### src/rtl/dice_race_pkg.sv
// Shared types and constants for the dice race game controller.
package dice_race_pkg;

  localparam int unsigned MAX_PLAYERS = 4;
  localparam int unsigned POS_W       = 5;

  // Turn FSM states; encodings are visible on state_out.
  typedef enum logic [2:0] {
    StIdle      = 3'd0,
    StWaitRoll  = 3'd1,
    StMove      = 3'd2,
    StWaitClear = 3'd3,
    StNext      = 3'd4,
    StWin       = 3'd5
  } state_e;

  // Color codes produced by the color-detection front end.
  typedef enum logic [1:0] {
    ColorNone  = 2'd0,
    ColorRed   = 2'd1,
    ColorGreen = 2'd2,
    ColorBlue  = 2'd3
  } color_e;

  // Advance a player index, wrapping at the number of active players.
  function automatic logic [1:0] next_player(input logic [1:0] cur, input int unsigned num);
    if ({30'd0, cur} + 32'd1 >= num) begin
      return 2'd0;
    end
    return cur + 2'd1;
  endfunction

endpackage

### src/rtl/step_timer.sv
// Down-counting step timer: load reloads to PERIOD-1, enable counts down,
// tick fires on the cycle the count sits at zero and the counter reloads.
module step_timer #(
  parameter int unsigned PERIOD = 25_000_000
) (
  input  logic clk_i,
  input  logic rst_i,
  input  logic clear_i,
  input  logic load_i,
  input  logic enable_i,
  output logic tick_o
);

  localparam int unsigned     CntW   = $clog2(PERIOD);
  localparam logic [CntW-1:0] Reload = CntW'(PERIOD - 1);

  logic [CntW-1:0] cnt_q, cnt_d;

  assign tick_o = enable_i && !load_i && !clear_i && (cnt_q == '0);

  // Next count: clear beats load beats the free-running countdown.
  always_comb begin
    cnt_d = cnt_q;
    if (clear_i) begin
      cnt_d = '0;
    end else if (load_i) begin
      cnt_d = Reload;
    end else if (enable_i) begin
      cnt_d = (cnt_q == '0) ? Reload : cnt_q - CntW'(1);
    end
  end

  // Counter register.
  always_ff @(posedge clk_i or posedge rst_i) begin
    if (rst_i) begin
      cnt_q <= '0;
    end else begin
      cnt_q <= cnt_d;
    end
  end

endmodule

### src/rtl/game_turn_controller.sv
// Turn sequencing for the dice race board: waits for a die result, walks the
// current player forward one square per step period, detects the goal and
// rotates turns. Define TURN_TIMEOUT_EN to skip a turn when no roll arrives
// within TIMEOUT_CYCLES.
module game_turn_controller
  import dice_race_pkg::*;
#(
  parameter int unsigned NUM_PLAYERS    = 2,
  parameter int unsigned TRACK_LEN      = 20,
  parameter int unsigned STEP_PERIOD    = 25_000_000,
  parameter int unsigned TIMEOUT_CYCLES = 250_000_000
) (
  input  logic        clk,
  input  logic        reset,
  input  logic        game_enable,
  input  logic        result_ready,
  input  logic [1:0]  movement_steps,
  input  logic        turn_end,
  output logic [1:0]  current_player,
  output logic [19:0] player_pos,
  output logic        step_pulse,
  output logic [2:0]  state_out,
  output logic        game_over,
  output logic [1:0]  winner,
  output logic        turn_skipped
);

  if (NUM_PLAYERS < 2 || NUM_PLAYERS > MAX_PLAYERS || TRACK_LEN < 4 || TRACK_LEN > 32 ||
      STEP_PERIOD < 2 || TIMEOUT_CYCLES < 1) begin : g_param_check
    $error("game_turn_controller: parameter out of range");
  end

  localparam logic [POS_W-1:0] Goal = POS_W'(TRACK_LEN - 1);

  state_e                             state_q, state_d;
  logic [1:0]                         player_q, player_d;
  logic [MAX_PLAYERS-1:0][POS_W-1:0]  pos_q, pos_d;
  logic [1:0]                         steps_q, steps_d;
  logic                               step_pulse_q, step_pulse_d;

  logic             timer_clear, timer_load, timer_en, tick;
  logic             accept;
  logic             timeout_hit;
  logic [POS_W-1:0] new_pos;

  assign accept  = (state_q == StWaitRoll) && result_ready && (movement_steps != 2'd0);
  assign new_pos = pos_q[player_q] + POS_W'(1);

  step_timer #(
    .PERIOD (STEP_PERIOD)
  ) u_step_timer (
    .clk_i    (clk),
    .rst_i    (reset),
    .clear_i  (timer_clear),
    .load_i   (timer_load),
    .enable_i (timer_en),
    .tick_o   (tick)
  );

  // Next-state logic; dropping game_enable overrides every other event.
  always_comb begin
    state_d      = state_q;
    player_d     = player_q;
    pos_d        = pos_q;
    steps_d      = steps_q;
    step_pulse_d = 1'b0;
    timer_clear  = 1'b0;
    timer_load   = 1'b0;
    timer_en     = game_enable && (state_q == StMove);
    if (!game_enable) begin
      state_d     = StIdle;
      player_d    = 2'd0;
      pos_d       = '0;
      steps_d     = 2'd0;
      timer_clear = 1'b1;
    end else begin
      unique case (state_q)
        StIdle: begin
          state_d  = StWaitRoll;
          player_d = 2'd0;
          pos_d    = '0;
          steps_d  = 2'd0;
        end
        StWaitRoll: begin
          if (accept) begin
            steps_d    = movement_steps;
            timer_load = 1'b1;
            state_d    = StMove;
          end else if (timeout_hit) begin
            state_d = StNext;
          end
        end
        StMove: begin
          if (tick) begin
            step_pulse_d     = 1'b1;
            pos_d[player_q]  = new_pos;
            steps_d          = steps_q - 2'd1;
            if (new_pos == Goal) begin
              // Leftover steps are discarded once the goal is reached.
              steps_d = 2'd0;
              state_d = StWin;
            end else if (steps_q == 2'd1) begin
              state_d = StWaitClear;
            end
          end
        end
        StWaitClear: begin
          if (turn_end) begin
            state_d = StNext;
          end
        end
        StNext: begin
          player_d = next_player(player_q, NUM_PLAYERS);
          state_d  = StWaitRoll;
        end
        StWin: begin
          state_d = StWin;
        end
        default: begin
          state_d = StIdle;
        end
      endcase
    end
  end

  // FSM, position and registered step_pulse state.
  always_ff @(posedge clk or posedge reset) begin
    if (reset) begin
      state_q      <= StIdle;
      player_q     <= 2'd0;
      pos_q        <= '0;
      steps_q      <= 2'd0;
      step_pulse_q <= 1'b0;
    end else begin
      state_q      <= state_d;
      player_q     <= player_d;
      pos_q        <= pos_d;
      steps_q      <= steps_d;
      step_pulse_q <= step_pulse_d;
    end
  end

`ifdef TURN_TIMEOUT_EN
  localparam int unsigned ToW = $clog2(TIMEOUT_CYCLES + 1);

  logic [ToW-1:0] to_cnt_q, to_cnt_d;
  logic           skip_q, skip_d;

  // Cycles spent in WAIT_ROLL; any other state holds the count at zero.
  always_comb begin
    to_cnt_d = '0;
    if (game_enable && (state_q == StWaitRoll)) begin
      to_cnt_d = to_cnt_q + ToW'(1);
    end
  end

  assign timeout_hit = (to_cnt_q == ToW'(TIMEOUT_CYCLES - 1));
  assign skip_d      = game_enable && (state_q == StWaitRoll) && !accept && timeout_hit;

  // Timeout counter and registered skip pulse.
  always_ff @(posedge clk or posedge reset) begin
    if (reset) begin
      to_cnt_q <= '0;
      skip_q   <= 1'b0;
    end else begin
      to_cnt_q <= to_cnt_d;
      skip_q   <= skip_d;
    end
  end

  assign turn_skipped = skip_q;
`else
  assign timeout_hit  = 1'b0;
  assign turn_skipped = 1'b0;
`endif

  assign current_player = player_q;
  assign player_pos     = pos_q;
  assign step_pulse     = step_pulse_q;
  assign state_out      = state_q;
  assign game_over      = (state_q == StWin);
  assign winner         = (state_q == StWin) ? player_q : 2'd0;

endmodule

### config.mk
export PLATFORM = ihp-sg13g2
export DESIGN_NAME = game_turn_controller
export DESIGN_NICKNAME = d
export VERILOG_FILES = /design/src/rtl/dice_race_pkg.sv /design/src/rtl/step_timer.sv /design/src/rtl/game_turn_controller.sv
export SDC_FILE = /design/constraint.sdc
export NUM_CORES = 1
export LEC_CHECK = 0
export BUFFER_PORTS_ARGS = -buffer_cell sg13g2_buf_4
export CAP_MARGIN = 20
export CORE_MARGIN = 22
export CORE_UTILIZATION = 58
export CTS_BUF_LIST = sg13g2_buf_8
export CTS_CLUSTER_SIZE = 6
export DETAILED_ROUTE_END_ITERATION = 10
export GPL_ROUTABILITY_DRIVEN = 0
export PLACE_DENSITY = 0.92
export SLEW_MARGIN = 20
export SYNTH_ARGS = -nofsm -noshare
export SYNTH_HDL_FRONTEND = slang
export SYNTH_SLANG_ARGS = --single-unit
### constraint.sdc
create_clock -name clk -period 1.99 [get_ports clk]
set_input_delay 0.199 -clock clk [delete_from_list [all_inputs] [get_ports clk]]
set_output_delay 0.199 -clock clk [all_outputs]
set_load 0.05 [all_outputs]
==> impl_metrics.env, run 1 <==
export IMPL_outcome="complete, no violations"
export IMPL_arrival_ns=1.72
export IMPL_crit_path_start_kind="flip-flop"
export IMPL_tns_ns=0
export IMPL_num_antenna_cells=0
export IMPL_clk_path_buf_depth=2
export IMPL_grt_max_degree=9
export IMPL_clk_latency_ns=0.17
export IMPL_antenna_found_initial=0
export IMPL_slew_viol_final=0
export IMPL_drv_fanout=0
export IMPL_grt_pass1_vias=2054
export IMPL_crit_fanout=8
export IMPL_syn2layout_area_growth_pct=15.3
export IMPL_ant_nets=0
export IMPL_finalHoldViolCount=0
export IMPL_min_period_over_period_pct=84.4
export IMPL_cts_setup_buffers=0
export IMPL_io_buffers=28
export IMPL_die_area_um2=17500
export IMPL_fmax_mhz=595
export IMPL_utilization_pct=68.1
export IMPL_cp_required_ns=2.03
export IMPL_rows=23
export IMPL_rsz0062_at_grt="no"
export IMPL_n_tap_cell=0
export IMPL_setup_viol_count_final=0
export IMPL_dieHeight_um=132
export IMPL_start_util_pct=59.1
export IMPL_fillCellCount=358
export IMPL_h_tree_depth=3
export IMPL_hpwl_um=6270
export IMPL_drtIter0Drc=115
export IMPL_ys_flop_type="dfrbpq_1"
export IMPL_hold_path_class="in2reg"
export IMPL_cts_sinks=47
export IMPL_cts_clk_slew_worst_paths_ns=0.03
export IMPL_syn_cell_area_um2=4540
export IMPL_clock_skew_ns=0.00363
export IMPL_grt_pass1_wl_um=12700
export IMPL_worst_pin_slew_ns=0.322
export IMPL_wire_per_inst_um=24.0
export IMPL_power_density_nw_per_um2=653
export IMPL_grt_remaining_overflow=0
export IMPL_cap_violations=0
export IMPL_dpl_cell_count=320
export IMPL_coreArea_um2=7680
export IMPL_drc=0
export IMPL_period_needed_ns=1.68
export IMPL_tritoncts="done"
export IMPL_track_usage_pct=6.39
export IMPL_cts_buffers=9
export IMPL_drt_pass1_iterations=4
export IMPL_mostFrequentLayoutCells="47 x dfrbpq_1, 28 x buf_4, 25 x o21ai_1, 25 x a21oi_1, 24 x nand3_1"
export IMPL_vias=2136
export IMPL_multiInputGateArea_um2=2030
export IMPL_synth_cells=279
export IMPL_die_w_um=132
export IMPL_io_pins=37
export IMPL_final_common_cell="dfrbpq_1"
export IMPL_ir_drop_mv=6.09
export IMPL_cts_resized=0
export IMPL_regArea_um2=2300
export IMPL_layoutNonFillerInstCount=330
export IMPL_worstSetupEndpointType="flip-flop"
export IMPL_nets=338
export IMPL_yosysWarnings=1
export IMPL_ys_seq_area_share_pct=50.7
export IMPL_cts_hold_buf=0
export IMPL_leakagePower_nw=185
export IMPL_vias_per_cell=6.47
export IMPL_worst_setup_path_type="reg2reg"
export IMPL_clock_root_buffer="buf_8"
export IMPL_drive_above_1_share_pct=13.3
export IMPL_relSlewSlack_pct=87.2
export IMPL_ys_types=31
export IMPL_drt_total_wl_um=7930
export IMPL_synth_avg_cell_area_um2=16.3
export IMPL_synth_seq_cells=47
## metrics by stage
| stage | setup WS [ns] | hold slack (ns) | total power [mW] | cell area (um^2) |
|---|---|---|---|---|
| 3_3_place_gp | 0.449 | 0.267 | 2.78 | 5020 |
| 4_1_cts | 0.343 | 0.183 | 3.40 | 5230 |
| 5_1_grt | 0.187 | 0.181 | 3.57 | 5230 |
| 2_1_floorplan | 0.447 | 0.276 | 2.56 | 4590 |
| 6_report | 0.310 | 0.189 | 3.42 | 5230 |
| 3_5_place_dp | 0.370 | 0.270 | 2.84 | 5020 |
## layer usage
layer | global-route usage [%] | part of all wire (%) | vias up | wire (um)
Metal2 | 16.6 | 53 | 967 | 4190
Metal5 | 0 | 0 | - | 0
Metal1 | - | - | 1101 | -
Metal4 | 0 | 3.0 | 0 | 237
Metal3 | 9.80 | 44 | 68 | 3510
## where the power goes
group | total, mW | internal, mW | switching, mW
combinational | 1.13 | 0.435 | 0.695
clock | 0.558 | 0.333 | 0.224
sequential | 1.73 | 1.59 | 0.139
total | 3.42 | 2.36 | 1.06
## state kept, by name (all words and copies together), names as in the netlist
signal and cells:
current_player 1, state_out 3, steps_q 2, step_pulse 1, player_pos 15, u_step_timer.cnt_q 25
## Yosys cell counts, types with 8 or more instances
library cell / instances / area share [%]
buf_1: 15 / 2.4
nand2_1: 21 / 3.4
a21oi_1: 25 / 5.0
nor2_1: 18 / 2.9
o21ai_1: 25 / 5.0
and2_1: 11 / 2.2
nand3_1: 24 / 4.8
dfrbpq_1: 47 / 51
nor3_1: 9 / 1.8
inv_1: 8 / 0.96
xnor2_1: 9 / 2.9
nor2b_1: 8 / 1.6
## path summary, 6_finish.rpt
kind                                          to  slack [ns]                  start  cells past startpoint
setup / recovery                   player_pos[9]        0.31  u_step_timer.cnt_q[4]                      7
setup reg to reg                   player_pos[9]        0.31  u_step_timer.cnt_q[4]                      7
hold reg to reg                   player_pos[13]        0.27         player_pos[13]                      1
max in group asynchronous           state_out[0]        1.15                  reset                      5
hold / removal             u_step_timer.cnt_q[6]        0.19            game_enable                      2
min in group asynchronous  u_step_timer.cnt_q[3]        0.31                  reset                      2
## cell type report
type                            count  share of cell area [%]
Timing Repair Buffer               52                    11.1
Tie cell                            8                    1.11
Clock inverter                      1                   0.104
Inverter                            8                   0.832
Sequential cell                    47                    44.0
Multi-Input combinational cell    205                    38.8
Clock buffer                        9                    4.06
## kinds of logic after synthesis
family	after synthesis	share of synthesized area, %
buffers and inverters	26	4.40
muxes	1	0.400
other	1	0.160
AOI/OAI and AO/OA	59	12.4
xor gates and xnor gates	16	5.12
and+or+nand+nor	129	26.8
DFF	47	50.7
## critical path, stage by stage, from the launching register on
cell and delay [ns]:
dfrbpq_1 0.21, nor4_1 0.31, nand2_2 0.16, nor3_2 0.21, and4_1 0.26, buf_1 0.17
nand3_1 0.13, o21ai_1 0.11
No activity file was read; power rests on OpenSTA's default activity.
==> run 2, diff against run 1 <==
CORE_UTILIZATION = 52   (was 58)
PLACE_DENSITY = 0.87   (was 0.92)
clock period = 1.5 ns   (was 1.99 ns; I/O delays follow)
==> run 2 against run 1 <==
Effect of this change:
- clock-buffer cell count unchanged
- sequential cell count is the same
- cell count is 5.2% higher
- critical path type unchanged
- wire length grew 1.5%
- critical endpoint is now u_step_timer.cnt_q[17]
- register-to-register slack worse by 0.22 ns
- global-route usage is 0.32 points lower
- die area is 7.6% higher
- highest routed layer is now Metal5
- setup slack got worse by 0.22 ns
==> impl_metrics.env, run 2 (synthesized netlist as in run 1, its figures left out) <==
export IMPL_outcome="complete, no violations"
export IMPL_tns_ns=0
export IMPL_wl_metal4_um=353
export IMPL_crit_path_start_kind="flip-flop"
export IMPL_place_ws_ns=0.0609
export IMPL_min_period_over_period_pct=94.2
export IMPL_clk_path_buf_depth=2
export IMPL_worstSetupEndpointType="flip-flop"
export IMPL_timing_final_ws_setup_ns=0.0877
export IMPL_cp_cell_sequence="nor4_2 -> nand4_1 -> buf_2 -> o21ai_1 -> or2_2 -> o21ai_1 -> a21o_1"
export IMPL_dr_wl_metal3_um=3280
export IMPL_cp_common_cell="o21ai_1"
export IMPL_hold_path_class="in2reg"
export IMPL_power_density_nw_per_um2=875
export IMPL_tritoncts="done"
export IMPL_cts_buffers=9
export IMPL_utilization_pct=64.3
export IMPL_n_tap_cell=0
export IMPL_cpPeakStageDelay_ns=0.28
export IMPL_rsz0062_at_grt="no"
export IMPL_drv_fanout=0
export IMPL_final_area_um2=5430
export IMPL_io_buffers=28
export IMPL_dpl_instance_area_um2=5150
export IMPL_wire_per_inst_um=23.2
export IMPL_grt_remaining_overflow=0
export IMPL_p_comb_share_pct=36.5
export IMPL_vias=2114
export IMPL_cap_violations=0
export IMPL_arrival_ns=1.47
export IMPL_p_switching_mw=1.43
export IMPL_clock_root_buffer="buf_8"
export IMPL_drc=0
export IMPL_crit_family="simple AND/OR/NAND/NOR gates"
export IMPL_ir_drop_mv=6.50
export IMPL_relSlewSlack_pct=87.8
export IMPL_hpwl_um=6450
export IMPL_grt_pass1_wl_um=13300
export IMPL_die_w_um=137
export IMPL_cts_clk_slew_worst_paths_ns=0.03
export IMPL_setup_viol_count_final=0
export IMPL_seq_power_share_pct=48.0
export IMPL_largest_reg_flops=25
export IMPL_wirelength_metal2_um=4400
export IMPL_drt_total_wl_um=8050
export IMPL_slew_viol_final=0
export IMPL_worst_setup_path_type="reg2reg"
export IMPL_rows=24
export IMPL_worst_pin_slew_ns=0.305
export IMPL_ant_nets=0
export IMPL_top_register="u_step_timer.cnt_q"
export IMPL_start_util_pct=53.7
export IMPL_syn2layout_area_growth_pct=19.6
export IMPL_num_antenna_cells=0
export IMPL_p_int_mw=3.32
export IMPL_drtIter0Drc=111
export IMPL_nets=355
export IMPL_clockPowerShare_pct=15.5
export IMPL_cp_slowest_cell="nor4_2"
export IMPL_vias_per_cell=6.09
export IMPL_h_tree_depth=3
export IMPL_mostFrequentLayoutCells="47 x dfrbpq_1, 32 x buf_1, 28 x buf_4"
export IMPL_cts_hold_buf=0
export IMPL_clock_skew_ns=0.00376
export IMPL_final_common_cell="dfrbpq_1"
export IMPL_period_needed_ns=1.41
export IMPL_grt_max_degree=9
export IMPL_crit_buf_inv=1
export IMPL_holdWs_ns=0.179
export IMPL_coreArea_um2=8450
export IMPL_track_usage_pct=6.07
export IMPL_grt_pass1_vias=2126
export IMPL_crit_fanout=6
export IMPL_leakagePower_nw=226
export IMPL_finalHoldViolCount=0
export IMPL_cts_sinks=47
export IMPL_drive_above_1_share_pct=16.1
export IMPL_die_area_um2=18900
export IMPL_io_pins=37
export IMPL_antenna_found_initial=0
export IMPL_p_sw_share_pct=30.1
export IMPL_dieHeight_um=137
export IMPL_fmax_mhz=708
export IMPL_drt_pass1_iterations=4
export IMPL_clk_latency_ns=0.17
export IMPL_cp_required_ns=1.56
run 2: changes by cell type in the layout (fill, tap and decap cells not counted), sizes merged:
| cell | before | now |
|---|---|---|
| buf | 61 | 78 |
run 2: tightest hold or removal path: stages:
cell and delay (ns):
buf_4 0.07, nand4_1 0.05, o21ai_1 0.04
run 2: stage by stage:
step / power [mW] / instances
2_1_floorplan: 3.40 / 286
3_3_place_gp: 3.84 / 333
3_5_place_dp: 3.89 / 333
4_1_cts: 4.64 / 343
5_1_grt: 5.01 / 347
6_report: 4.75 / 347
run 2: power by group through the flow:
stage / combinational, mW / sequential [mW] / clock [mW]
4_1_cts: 1.61 / 2.28 / 0.752
6_report: 1.73 / 2.28 / 0.738
2_1_floorplan: 1.08 / 2.31 / 0
3_3_place_gp: 1.56 / 2.28 / 0
3_5_place_dp: 1.60 / 2.29 / 0
5_1_grt: 1.91 / 2.30 / 0.796
run 2: path summary, 6_finish.rpt:
check	endpoint	cells after the start	start	slack [ns]
max	u_step_timer.cnt_q[17]	7	u_step_timer.cnt_q[1]	0.09
min	u_step_timer.cnt_q[23]	3	game_enable	0.18
max reg2reg	u_step_timer.cnt_q[17]	7	u_step_timer.cnt_q[1]	0.09
min reg2reg	player_pos[11]	1	player_pos[11]	0.27
max in group asynchronous	current_player[0]	4	reset	0.80
min in group asynchronous	player_pos[12]	2	reset	0.32
run 2: layout make-up:
| type | instances | area [um^2] |
|---|---|---|
| inverter | 8 | 43.5 |
| timing repair buffer | 69 | 764 |
| tie | 8 | 58.1 |
| multi-input combinational | 205 | 2040 |
| fill | 406 | 3020 |
| clock buffer | 9 | 212 |
| sequential | 47 | 2300 |
| clock inverter | 1 | 5.44 |
run 2: what timing repair did:
action,CTS,global route
setup buffers,0,4
setup endpoints to repair,0,15
hold endpoints to repair,0,0
gates resized for setup,0,4
run 2: per-layer routing:
metal	global-route usage (%)	share of wire, %	up-vias
Metal3	8.99	41	54
Metal4	0.196	4.4	2
Metal1	-	-	1136
Metal2	16.0	55	922
Metal5	0	0.27	-
==> run 3, diff against run 2 <==
CORE_MARGIN = 18   (was 22)
CORE_UTILIZATION = 60   (was 52)
PLACE_DENSITY = 0.94   (was 0.87)
clock period = 1.7 ns   (was 1.5 ns; I/O delays follow)
==> run 3 against run 2 <==
Effect of this change:
- clock-buffer cell count is the same
- cell area down 3.5%
- sequential power shrank 12%
==> impl_metrics.env, run 3 (synthesized netlist as in run 1, its figures left out) <==
export IMPL_drtIter0Drc=187
export IMPL_cts_resized=0
export IMPL_worst_pin_slew_ns=0.332
export IMPL_slew_viol_final=0
export IMPL_cap_violations=0
export IMPL_die_area_um2=15100
export IMPL_top_register="u_step_timer.cnt_q"
export IMPL_mostFrequentLayoutCells="47 x dfrbpq_1, 28 x buf_4, 25 x o21ai_1, 25 x a21oi_1, 25 x buf_1"
export IMPL_track_usage_pct=7.49
export IMPL_hold_path_class="in2reg"
export IMPL_antenna_found_initial=0
export IMPL_vias_per_cell=6.57
export IMPL_num_antenna_cells=0
export IMPL_cp_required_ns=1.76
export IMPL_wire_per_inst_um=24.0
export IMPL_setup_viol_count_final=0
export IMPL_grt_remaining_overflow=0
export IMPL_dieHeight_um=123
export IMPL_io_buffers=28
export IMPL_crit_fanout=6
export IMPL_grt_pass1_wl_um=13200
export IMPL_rows=22
export IMPL_largest_reg_flops=25
export IMPL_ir_drop_mv=5.30
export IMPL_cts_buffers=9
export IMPL_crit_path_start_kind="flip-flop"
export IMPL_drive_above_1_share_pct=13.0
export IMPL_grt_max_degree=9
export IMPL_period_needed_ns=1.58
export IMPL_worst_setup_path_type="reg2reg"
export IMPL_drv_fanout=0
export IMPL_clk_path_buf_depth=2
export IMPL_fmax_mhz=634
export IMPL_relSlewSlack_pct=86.8
export IMPL_drt_pass1_iterations=4
export IMPL_io_pins=37
export IMPL_coreArea_um2=7190
export IMPL_hpwl_um=6200
export IMPL_final_common_cell="dfrbpq_1"
export IMPL_power_density_nw_per_um2=764
export IMPL_nets=339
export IMPL_arrival_ns=1.63
export IMPL_die_w_um=123
export IMPL_cts_setup_buffers=0
export IMPL_syn2layout_area_growth_pct=15.4
export IMPL_worstSetupEndpointType="flip-flop"
export IMPL_clock_root_buffer="buf_8"
export IMPL_drc=0
export IMPL_tritoncts="done"
export IMPL_tns_ns=0
export IMPL_vias=2174
export IMPL_outcome="complete, no violations"
export IMPL_cts_clk_slew_worst_paths_ns=0.03
export IMPL_h_tree_depth=3
export IMPL_layoutNonFillerInstCount=331
export IMPL_grt_pass1_vias=2143
export IMPL_leakagePower_nw=155
export IMPL_rsz0062_at_grt="no"
export IMPL_finalHoldViolCount=0
export IMPL_dpl_cell_count=321
export IMPL_cts_hold_buf=0
export IMPL_start_util_pct=63.2
export IMPL_n_tap_cell=0
export IMPL_ant_nets=0
export IMPL_drt_total_wl_um=7940
export IMPL_min_period_over_period_pct=92.8
export IMPL_clock_skew_ns=0.00320
export IMPL_clk_latency_ns=0.17
export IMPL_cts_sinks=47
-- run 3: cell count changes in the layout (fill, tap and decap cells not counted) --
cell,change
buf_2,-6
buf_8,-3
nor3_1,+1
and4_1,+1
nand2_2,-1
or2_1,+1
or2_2,-1
and4_2,-1
buf_1,-7
nor3_2,-1
nand2_1,+1
-- run 3: cell type report --
| type | instances | area (um^2) |
|---|---|---|
| Tie cell | 8 | 58.1 |
| Timing Repair Buffer | 53 | 588 |
| Sequential cell | 47 | 2300 |
| Clock inverter | 1 | 5.44 |
| Multi-Input combinational cell | 205 | 2030 |
| Clock buffer | 9 | 212 |
| Fill cell | 318 | 1950 |
| Inverter | 8 | 43.5 |
-- run 3: stage by stage --
| step | worst slack, ns | hold slack [ns] | utilization [%] | power, mW | cell area, um^2 |
|---|---|---|---|---|---|
| finish | 0.122 | 0.178 | 72.9 | 4.00 | 5240 |
| global route | 0.00165 | 0.181 | 72.9 | 4.22 | 5240 |
| CTS | 0.138 | 0.171 | 72.9 | 3.99 | 5240 |
| detailed placement | 0.156 | 0.269 | 69.9 | 3.33 | 5020 |
| global placement | 0.254 | 0.267 | 69.9 | 3.28 | 5020 |
| floorplan | 0.157 | 0.276 | - | 2.99 | 4590 |
-- run 3: path summary, 6_finish.rpt --
path / start / to / slack (ns) / cells after the start
max in group asynchronous: reset / u_step_timer.cnt_q[4] / 0.89 / 4
min in group asynchronous: reset / player_pos[12] / 0.28 / 2
min reg2reg: player_pos[11] / player_pos[11] / 0.27 / 1
max: u_step_timer.cnt_q[4] / u_step_timer.cnt_q[17] / 0.12 / 6
max reg2reg: u_step_timer.cnt_q[4] / u_step_timer.cnt_q[17] / 0.12 / 6
min: game_enable / state_out[2] / 0.18 / 3
-- run 3: layer usage --
| metal | vias up | routed length (um) | part of all wire [%] | GRT usage, % |
|---|---|---|---|---|
| Metal1 | 1110 | - | - | - |
| Metal2 | 1005 | 4390 | 55 | 19.9 |
| Metal3 | 57 | 3280 | 41 | 11.1 |
| Metal4 | 2 | 258 | 3.3 | 0.0921 |
| Metal5 | - | 3 | 0.038 | 0 |
-- run 3: critical path, stage by stage, from the launching register on --
cell and delay (ns):
dfrbpq_1 0.21, nor4_1 0.30, nand4_1 0.27, o21ai_1 0.26, or2_1 0.19, o21ai_1 0.10
a21o_1 0.12
-- run 3: power breakdown --
group	total (mW)	switching, mW	internal [mW]
Combinational	1.34	0.817	0.523
Clock	0.652	0.261	0.390
Sequential	2.01	0.151	1.86
Total	4.00	1.23	2.77
